==> src/rtl/alarm_pkg.sv <==
// Shared definitions for the alarm clock controller: state encodings,
// BCD wrap limits and the alarm time loaded at reset.
package alarm_pkg;

  typedef enum logic [2:0] {
    ST_RUN     = 3'd0,
    ST_SET_HR  = 3'd1,
    ST_SET_MIN = 3'd2,
    ST_AL_HR   = 3'd3,
    ST_AL_MIN  = 3'd4,
    ST_RINGING = 3'd5,
    ST_SNOOZE  = 3'd6
  } state_t;

  localparam logic [7:0] HOUR_LIMIT  = 8'h23;
  localparam logic [7:0] MIN_LIMIT   = 8'h59;
  localparam logic [7:0] RST_AL_HOUR = 8'h06;
  localparam logic [7:0] RST_AL_MIN  = 8'h00;

endpackage

==> src/rtl/bcd_wrap_inc.sv <==
// Two-digit BCD incrementer: returns 0x00 when the input equals the wrap
// limit, otherwise adds one with low-digit carry into the high digit.
module bcd_wrap_inc (
  input  logic [7:0] i_bcd,
  input  logic [7:0] i_limit,
  output logic [7:0] o_bcd
);

  always_comb begin
    o_bcd = i_bcd;
    if (i_bcd == i_limit) begin
      o_bcd = '0;
    end else if (i_bcd[3:0] == 4'd9) begin
      o_bcd = {i_bcd[7:4] + 4'd1, 4'd0};
    end else begin
      o_bcd = {i_bcd[7:4], i_bcd[3:0] + 4'd1};
    end
  end

endmodule

==> src/rtl/alarm_ctrl.sv <==
// Alarm clock controller: time/alarm setting modes, alarm match detection,
// ringing with auto-timeout and snooze, and counter advance enables.
module alarm_ctrl
  import alarm_pkg::*;
#(
  parameter int unsigned SNOOZE_MIN = 5,
  parameter int unsigned RING_MIN   = 1
) (
  input  logic       clkin,
  input  logic       reset,
  input  logic       tick_min,
  input  logic       btn_mode,
  input  logic       btn_inc,
  input  logic       btn_arm,
  input  logic       btn_snooze,
  input  logic       btn_off,
  input  logic [7:0] cur_hour,
  input  logic [7:0] cur_min,
  output logic       min_inc,
  output logic       hour_inc,
  output logic [7:0] alarm_hour,
  output logic [7:0] alarm_min,
  output logic       alarm_en,
  output logic       ring,
  output logic [2:0] mode
);

  localparam logic [3:0] SNZ_LOAD  = 4'(SNOOZE_MIN);
  localparam logic [3:0] RING_LOAD = 4'(RING_MIN);

  state_t     r_state, w_state_nxt;
  logic [3:0] r_ring_cnt, w_ring_cnt_nxt;
  logic [3:0] r_snz_cnt, w_snz_cnt_nxt;
  logic       r_alarm_en, w_alarm_en_nxt;
  logic [7:0] r_al_hour, w_al_hour_nxt;
  logic [7:0] r_al_min, w_al_min_nxt;
  logic       r_min_inc, w_min_inc_nxt;
  logic       r_hour_inc, w_hour_inc_nxt;
  logic       r_match_q;
  logic       w_match, w_match_rise;
  logic [7:0] w_hour_plus, w_min_plus;

  bcd_wrap_inc u_hour_inc (
    .i_bcd   (r_al_hour),
    .i_limit (HOUR_LIMIT),
    .o_bcd   (w_hour_plus)
  );

  bcd_wrap_inc u_min_inc (
    .i_bcd   (r_al_min),
    .i_limit (MIN_LIMIT),
    .o_bcd   (w_min_plus)
  );

  assign w_match      = r_alarm_en && (cur_hour == r_al_hour) && (cur_min == r_al_min);
  assign w_match_rise = w_match && !r_match_q;

  always_comb begin
    w_state_nxt    = r_state;
    w_ring_cnt_nxt = r_ring_cnt;
    w_snz_cnt_nxt  = r_snz_cnt;
    w_alarm_en_nxt = r_alarm_en;
    w_al_hour_nxt  = r_al_hour;
    w_al_min_nxt   = r_al_min;
    w_min_inc_nxt  = 1'b0;
    w_hour_inc_nxt = 1'b0;
    unique case (r_state)
      ST_RUN: begin
        w_min_inc_nxt = tick_min;
        // A rising match swallows any mode/arm press in the same cycle
        if (w_match_rise) begin
          w_state_nxt    = ST_RINGING;
          w_ring_cnt_nxt = RING_LOAD;
        end else begin
          if (btn_mode) w_state_nxt = ST_SET_HR;
          if (btn_arm)  w_alarm_en_nxt = !r_alarm_en;
        end
      end
      ST_SET_HR: begin
        w_hour_inc_nxt = btn_inc;
        if (btn_mode) w_state_nxt = ST_SET_MIN;
      end
      ST_SET_MIN: begin
        w_min_inc_nxt = btn_inc;
        if (btn_mode) w_state_nxt = ST_AL_HR;
      end
      ST_AL_HR: begin
        w_min_inc_nxt = tick_min;
        if (btn_inc)  w_al_hour_nxt = w_hour_plus;
        if (btn_mode) w_state_nxt = ST_AL_MIN;
      end
      ST_AL_MIN: begin
        w_min_inc_nxt = tick_min;
        if (btn_inc)  w_al_min_nxt = w_min_plus;
        if (btn_mode) w_state_nxt = ST_RUN;
      end
      ST_RINGING: begin
        w_min_inc_nxt = tick_min;
        if (btn_off) begin
          w_state_nxt    = ST_RUN;
          w_ring_cnt_nxt = '0;
        end else if (btn_snooze) begin
          w_state_nxt    = ST_SNOOZE;
          w_snz_cnt_nxt  = SNZ_LOAD;
          w_ring_cnt_nxt = '0;
        end else if (tick_min) begin
          if (r_ring_cnt <= 4'd1) begin
            w_state_nxt    = ST_RUN;
            w_ring_cnt_nxt = '0;
          end else begin
            w_ring_cnt_nxt = r_ring_cnt - 4'd1;
          end
        end
      end
      ST_SNOOZE: begin
        w_min_inc_nxt = tick_min;
        if (btn_off) begin
          w_state_nxt   = ST_RUN;
          w_snz_cnt_nxt = '0;
        end else if (tick_min) begin
          if (r_snz_cnt <= 4'd1) begin
            w_state_nxt    = ST_RINGING;
            w_ring_cnt_nxt = RING_LOAD;
            w_snz_cnt_nxt  = '0;
          end else begin
            w_snz_cnt_nxt = r_snz_cnt - 4'd1;
          end
        end
      end
      default: w_state_nxt = ST_RUN;
    endcase
  end

  always_ff @(posedge clkin) begin
    if (reset) begin
      r_state    <= ST_RUN;
      r_ring_cnt <= '0;
      r_snz_cnt  <= '0;
      r_alarm_en <= 1'b0;
      r_al_hour  <= RST_AL_HOUR;
      r_al_min   <= RST_AL_MIN;
      r_min_inc  <= 1'b0;
      r_hour_inc <= 1'b0;
      r_match_q  <= 1'b0;
    end else begin
      r_state    <= w_state_nxt;
      r_ring_cnt <= w_ring_cnt_nxt;
      r_snz_cnt  <= w_snz_cnt_nxt;
      r_alarm_en <= w_alarm_en_nxt;
      r_al_hour  <= w_al_hour_nxt;
      r_al_min   <= w_al_min_nxt;
      r_min_inc  <= w_min_inc_nxt;
      r_hour_inc <= w_hour_inc_nxt;
      r_match_q  <= w_match;
    end
  end

  assign min_inc    = r_min_inc;
  assign hour_inc   = r_hour_inc;
  assign alarm_hour = r_al_hour;
  assign alarm_min  = r_al_min;
  assign alarm_en   = r_alarm_en;
  assign ring       = (r_state == ST_RINGING);
  assign mode       = r_state;

endmodule

==> config.mk <==
export PLATFORM = asap7
export DESIGN_NAME = alarm_ctrl
export DESIGN_NICKNAME = d
export VERILOG_FILES = /design/src/rtl/alarm_pkg.sv /design/src/rtl/bcd_wrap_inc.sv /design/src/rtl/alarm_ctrl.sv
export SDC_FILE = /design/constraint.sdc
export NUM_CORES = 1
export LEC_CHECK = 0
export ABC_AREA = 1
export BUFFER_PORTS_ARGS = -buffer_cell BUFx3_ASAP7_75t_R
export CAP_MARGIN = 20
export CORE_MARGIN = 1
export CORE_UTILIZATION = 52
export CORNER = TC
export CTS_CLUSTER_DIAMETER = 15
export CTS_CLUSTER_SIZE = 12
export DETAILED_ROUTE_END_ITERATION = 10
export GPL_TIMING_DRIVEN = 0
export PLACE_DENSITY_LB_ADDON = 0.08
export SLEW_MARGIN = 10
export SYNTH_ARGS = -nofsm -noshare
export SYNTH_HDL_FRONTEND = slang
export SYNTH_SLANG_ARGS = --single-unit
==> constraint.sdc <==
# times in ps, capacitances in fF
create_clock -name clkin -period 650 [get_ports clkin]
set_input_delay 65 -clock clkin [delete_from_list [all_inputs] [get_ports clkin]]
set_output_delay 65 -clock clkin [all_outputs]
set_load 0.5 [all_outputs]
==> reports/metrics.csv, run 1 <==
stage,metric,value,unit
run_status,status,"finished, final reports clean",
clock_network,root_buffer,BUFx2,
finish,n_antenna_cell,0,
placement,gp_congestion,0.5497,
drt,first_pass_iters,4,
clock_network,holdBufCountCts,0,
synth,syn_nets,337,
global_route,grt_pass1_vias,2482,
clock_network,path_clk_slew,35,ps
sta,tns,0,ps
clock_network,cts_setup_buffers,0,
clock_network,clockBufferDepth,2,
pwr,vdd_drop_max,947.0,uV
synth,synthCells,313,
floorplanning,core,66.05,um2
global_route,gr-total-overflow,0,
synth,yosysSeqAreaShare,25.73,%
drt,wl,642,um
min_path,hp-class,primary input to flop,
placement,dp.final_hpwl,528.3,um
sta,min_period_over_period,45.52,%
clock_network,cts_sinks,31,
floorplanning,die_w,10.22,um
drt,initialDrtViolationCount,45,
clock_network,cts_tree,built,
finish,fin_area,41.67,um2
floorplanning,row_count,30,
sta,fmax,3.380,GHz
synth,syn_area,35.14,um2
critical_path,r2r_cells,10,
clock_network,worstSkewPairLatency,53,ps
sta,drv_slew,0,
global_route,grt_pass1_wl,1029,um
pwr,power_leakage,40.86,nW
drt,ant_nets,0,
sta,tightest_slew,66.67,ps
sta,rsz0062_at_grt,false,
finish,layout-drive-gt1-share,35.69,%
sta,fin_worst_skew,6.229,ps
drt,drc,0,
synth,yosysWarnings,1,
placement,io_buffers,46,
sta,slew_headroom,79.17,%
min_path,min_path_cells,2,
critical_path,setup.worst_path.class,flop to flop,
synth,ys_seq_elements,31,
global_route,globalRouteTotalUtil,7.850,%
synth,synthDistinctLibCells,35,
critical_path,arrival,335,ps
critical_path,start_kind,flop,
clock_network,htreeDepth,2,
finish,nets,390,
critical_path,cp-end-kind,flop,
critical_path,path_max_fanout,5,
placement,place_area,40.91,um2
synth,synth_area_per_cell,0.1123,um2
floorplanning,die_h,10.22,um
floorplanning,die_area,104.4,um2
floorplanning,io_pins,47,
critical_path,required,689,ps
finish,mostFrequentLayoutCells,"INVx1 (53), BUFx3 (49), NOR2x1 (33), NAND2x1 (31), DFFHQNx1 (31)",
flow_run,drv_cap,0,
sta,min_period,295.9,ps
clock_network,cts_buffers,5,
drt,vias,2634,
floorplanning,initial_core_util,53.20,%
drt,viasPerCell,6.169,
clock_network,cts-resized-gates,0,
sta,hold_viol_final,0,
drt,wl_per_cell,1.504,um
global_route,grt_start_max_net_pins,11,
pwr,powerDensity,2877,nW/um2
finish,layout_commonest_cell,INVx1,
sta,setup_viol,0,
finish,area_delta_synth_final,18.59,%
report_power, final:
part / total, mW / leakage [nW] / internal (mW) / switching [mW]
registers: 0.0583 / 6.80 / 0.0572 / 0.00103
clock network: 0.0388 / 0.861 / 0.0177 / 0.0211
logic: 0.0228 / 33.2 / 0.0108 / 0.0120
total: 0.120 / 40.9 / 0.0857 / 0.0341
stage by stage:
stage | setup WS [ps] | util (%) | power, mW | hold slack (ps) | instances
2_1_floorplan | 379.7 | - | 0.07652 | 60.47 | 313
3_3_place_gp | 358.9 | 61.94 | 0.08354 | 62.22 | 419
3_5_place_dp | 360.0 | 61.94 | 0.08361 | 62.66 | 419
4_1_cts | 354.6 | 63.09 | 0.1205 | 31.40 | 427
5_1_grt | 340.7 | 63.09 | 0.1232 | 28.90 | 427
6_report | 354.1 | 63.09 | 0.1199 | 31.72 | 427
critical path, stage by stage, from the launching register on:
cell and delay (ps):
DFFHQNx1 76, NAND2x1 31, INVx1 14, NAND2x1 17, NOR2x1 21, INVx1 23, NOR2x1 18, NAND2x1 23
OR3x1 29, OAI21x1 14, AOI21x1 14
layout make-up:
type,instances,area (um2)
plain buffers,9,0.9623
clock buffers,7,0.6853
fillers,423,24.38
inverters,63,2.960
repair buffers,46,4.024
well taps,60,1.750
clock inverters,1,0.07290
multi-input cells,210,22.18
flip-flops and latches,31,9.040
kinds of logic (layout without fill, tap and decap cells):
family / Yosys count / count (layout) / synth area share [%]
and+or+nand+nor: 126 / 126 / 34.44
AOI/OAI and AO/OA: 66 / 66 / 20.46
xor gates and xnor gates: 18 / 18 / 8.216
DFF: 31 / 31 / 25.73
buffers and inverters: 72 / 126 / 11.16
sequential cells by signal, indices dropped and copies added, names as in the netlist:
name,count
alarm_hour,8
alarm_min,8
r_ring_cnt,4
r_snz_cnt,4
mode,3
alarm_en,1
hour_inc,1
min_inc,1
r_match_q,1
per-layer routing:
layer	vias to the layer above	track usage, %	wire (um)
M7	-	0	0
M6	0	0	0
M5	0	2.335	29
M4	33	2.925	52
M3	119	15.16	291
M2	1372	17.86	268
M1	1110	-	-
synth_stat cells:
library cell / count / share of area, %
DFFHQNx1: 31 / 26
OR3x1: 10 / 2.5
AO22x1: 2 / 0.75
OAI21x1: 7 / 2.3
NAND2x2: 3 / 1.2
XOR2x2: 12 / 5.5
AOI22x1: 2 / 0.83
AND2x2: 9 / 2.2
BUFx4f: 1 / 0.33
BUFx6f: 3 / 1.2
OA21x2: 17 / 4.9
BUFx2: 2 / 0.41
BUFx3: 3 / 0.75
AO221x1: 1 / 0.41
AND3x1: 21 / 5.2
AND3x4: 1 / 0.58
AND3x2: 1 / 0.29
XNOR2x2: 6 / 2.7
AOI21x1: 13 / 4.3
OA211x2: 5 / 1.7
INVx4: 1 / 0.25
OR2x2: 3 / 0.75
OAI22x1: 2 / 0.83
NOR2x1: 33 / 8.2
AND5x1: 2 / 0.66
NAND3x2: 1 / 0.83
NAND3x1: 6 / 2.7
NAND2x1: 31 / 7.7
AND4x1: 2 / 0.58
AO21x1: 15 / 3.7
OR4x1: 3 / 0.87
INVx1: 53 / 6.6
INVx2: 7 / 1.2
INVx3: 2 / 0.41
AO32x1: 2 / 0.66
final timing paths:
check                from      endpoint  slack (ps)
max               mode[0]  alarm_min[7]         354
min reg2reg  r_snz_cnt[3]  r_snz_cnt[3]          62
min              tick_min       min_inc          32
max reg2reg       mode[0]  alarm_min[7]         354
(Power assumes the default switching activity.)
==> run 2, diff against run 1 <==
--- a/config.mk
+++ b/config.mk
@@ -5,7 +5,7 @@
 export SDC_FILE = /design/constraint.sdc
 export NUM_CORES = 1
 export LEC_CHECK = 0
-export ABC_AREA = 1
+export ABC_AREA = 0
 export BUFFER_PORTS_ARGS = -buffer_cell BUFx3_ASAP7_75t_R
 export CAP_MARGIN = 20
 export CORE_MARGIN = 1
==> constraint.sdc (replaced) <==
# times in ps, capacitances in fF
create_clock -name clkin -period 300 [get_ports clkin]
set_input_delay 30 -clock clkin [delete_from_list [all_inputs] [get_ports clkin]]
set_output_delay 30 -clock clkin [all_outputs]
set_load 0.5 [all_outputs]
==> reports/metrics.csv, run 2 <==
stage,metric,value,unit
run_status,status,"finished, final reports clean",
placement,io_buffers,46,
floorplanning,die_h,9.655,um
placement,dpl.cell_count,349,
clock_network,cts_buffers,5,
sta,tightest_slew,64.45,ps
sta,slew_headroom,79.86,%
min_path,hp-class,primary input to flop,
finish,fill_cells,348,
drt,first_pass_iters,3,
placement,dp.final_hpwl,478.3,um
clock_network,path_clk_slew,29,ps
synth,synthCells,247,
sta,rsz0062_at_grt,false,
clock_network,worstSkewPairLatency,50,ps
sta,min_period,296.5,ps
floorplanning,die_area,93.22,um2
synth,syn_area,30.47,um2
global_route,grt_start_max_net_pins,11,
flow_run,drv_cap,0,
sta,min_period_over_period,98.84,%
finish,mostFrequentLayoutCells,"BUFx3 (56), INVx1 (31), DFFHQNx1 (29), AND3x1 (16), AND2x2 (16)",
synth,synth.area.top_cells,"DFFHQNx1 (30%), XOR2x2 (7.4%), AND2x2 (4.6%)",
sta,setup_viol,0,
synth,ys_seq_elements,31,
pwr,vdd_drop_max,1616,uV
critical_path,r2r_cells,7,
finish,n_antenna_cell,0,
synth,synthTopCellsByCount,"DFFHQNx1 (31), INVx1 (31), AND2x2 (16), AND3x1 (16)",
synth,synthDistinctLibCells,35,
critical_path,crit_chain,BUFx4f > OA22x2 > AND4x2 > AND5x1 > AO221x1 > AND5x2 > OA21x2,
finish,final_cells,365,
synth,async_flop_share,0,%
global_route,globalRouteTotalUtil,8.840,%
drt,vias,2491,
drt,initialDrtViolationCount,35,
finish,layout-drive-gt1-share,43.69,%
sta,fin_ws,3.467,ps
global_route,gr-total-overflow,0,
synth,yosysSeqAreaShare,29.67,%
critical_path,r2r_start,alarm_hour[4],
drt,wl_per_cell,1.745,um
pwr,powerDensity,6562,nW/um2
clock_network,cts_tree,built,
sta,fin_worst_skew,4.266,ps
critical_path,start_kind,flop,
drt,viasPerCell,6.825,
sta,hold_viol_final,0,
critical_path,setup.worst_path.class,flop to flop,
critical_path,r2r_slack,3,ps
sta,tns,0,ps
floorplanning,row_count,28,
drt,wl,637,um
finish,area_delta_synth_final,23.02,%
floorplanning,io_pins,47,
clock_network,clockBufferDepth,2,
global_route,grt_pass1_vias,2235,
min_path,min_from,reset,
global_route,grt_pass1_wl,1026,um
critical_path,arrival,335,ps
synth,syn_nets,271,
critical_path,required,339,ps
placement,place_ws,-4.701,ps
clock_network,htreeDepth,2,
pwr,power_leakage,36.87,nW
drt,ant_nets,0,
finish,layout_commonest_cell,BUFx3,
synth,yosysWarnings,1,
synth,post-synth-top-area-fraction,29.67,%
synth,yosysTopAreaCell,DFFHQNx1,
floorplanning,initial_core_util,52.94,%
critical_path,path_max_fanout,9,
critical_path,slowest_stage,DFFHQNx1,
placement,gp_congestion,0.5696,
pwr,power,0.2460,mW
critical_path,crit_path_max_incr_delay,57,ps
synth,synth_area_per_cell,0.1234,um2
floorplanning,core,57.56,um2
critical_path,cp-end-kind,flop,
clock_network,cts_sinks,31,
critical_path,rr_endpoint,r_ring_cnt[1],
synth,synth-main-ff-cell,DFFHQNx1,
floorplanning,die_w,9.655,um
min_path,hold_end,mode[0],
finish,nets,334,
drt,drc,0,
finish,post-route-util,65.12,%
min_path,min_path_cells,3,
sta,fmax,3.372,GHz
clock_network,root_buffer,BUFx2,
sta,drv_slew,0,
==> run 2: what timing repair did <==
item	4_1_cts	5_1_grt
pin swaps	1	2
hold endpoints to repair	2	0
gates cloned	0	0
resized for setup	1	4
endpoints found under the setup margin	3	8
setup buffers	2	6
hold buffers	2	0
==> run 2: layout make-up <==
type	instances	area [um2]	area share [%]
repair buffers	56	4.870	12.99
well taps	56	1.633	4.356
clock buffers	6	0.4374	1.167
inverters	34	1.531	4.084
flip-flops and latches	31	9.069	24.19
plain buffers	7	0.5832	1.556
multi-input cells	175	19.36	51.65
==> run 2: metal layers <==
metal	wire length [um]	track usage, %	vias up	share of wire (%)
M1	-	-	993	-
M2	261	21.14	1326	41
M3	290	15.85	140	46
M4	56	2.948	32	8.8
M5	29	3.406	0	4.6
M6	0	0	0	0
M7	0	0	-	0
==> run 2: logic make-up after synthesis <==
family	share of synthesized area, %
simple gates	32.25
compound gates	21.63
buf+inv	6.890
flops	29.67
xor+xnor	9.569
==> run 2: worst max path at each step <==
stage,start,endpoint,slack (ps),cells past startpoint
floorplan,alarm_hour[7],r_ring_cnt[1],12,6
global placement,alarm_hour[7],r_ring_cnt[1],-5,6
detailed placement,alarm_hour[7],r_ring_cnt[1],-5,6
CTS,mode[2],mode[1],2,6
global route,alarm_min[1],r_ring_cnt[1],0.06,6
finish,alarm_hour[4],r_ring_cnt[1],3,7
==> run 2: through the flow <==
| step | area (um2) | hold slack (ps) |
|---|---|---|
| 2_1_floorplan | 30.47 | 25.69 |
| 3_3_place_gp | 36.13 | 51.18 |
| 3_5_place_dp | 36.13 | 51.08 |
| 4_1_cts | 36.90 | 7.729 |
| 5_1_grt | 37.49 | 6.562 |
| 6_report | 37.49 | 10.45 |
==> run 2: power breakdown <==
part | internal, mW | total (mW) | switching (mW)
clock network | 0.0203 | 0.0588 | 0.0385
registers | 0.126 | 0.129 | 0.00297
logic | 0.0302 | 0.0580 | 0.0277
==> run 2: worst max-delay path: cells and delay by family (launching register included) <==
family                 cells  cell delay, ps
buffers and inverters      1              26
AO/OA/AOI/OAI              3              80
AND/OR/NAND/NOR            3             120
flip-flops                 1              57
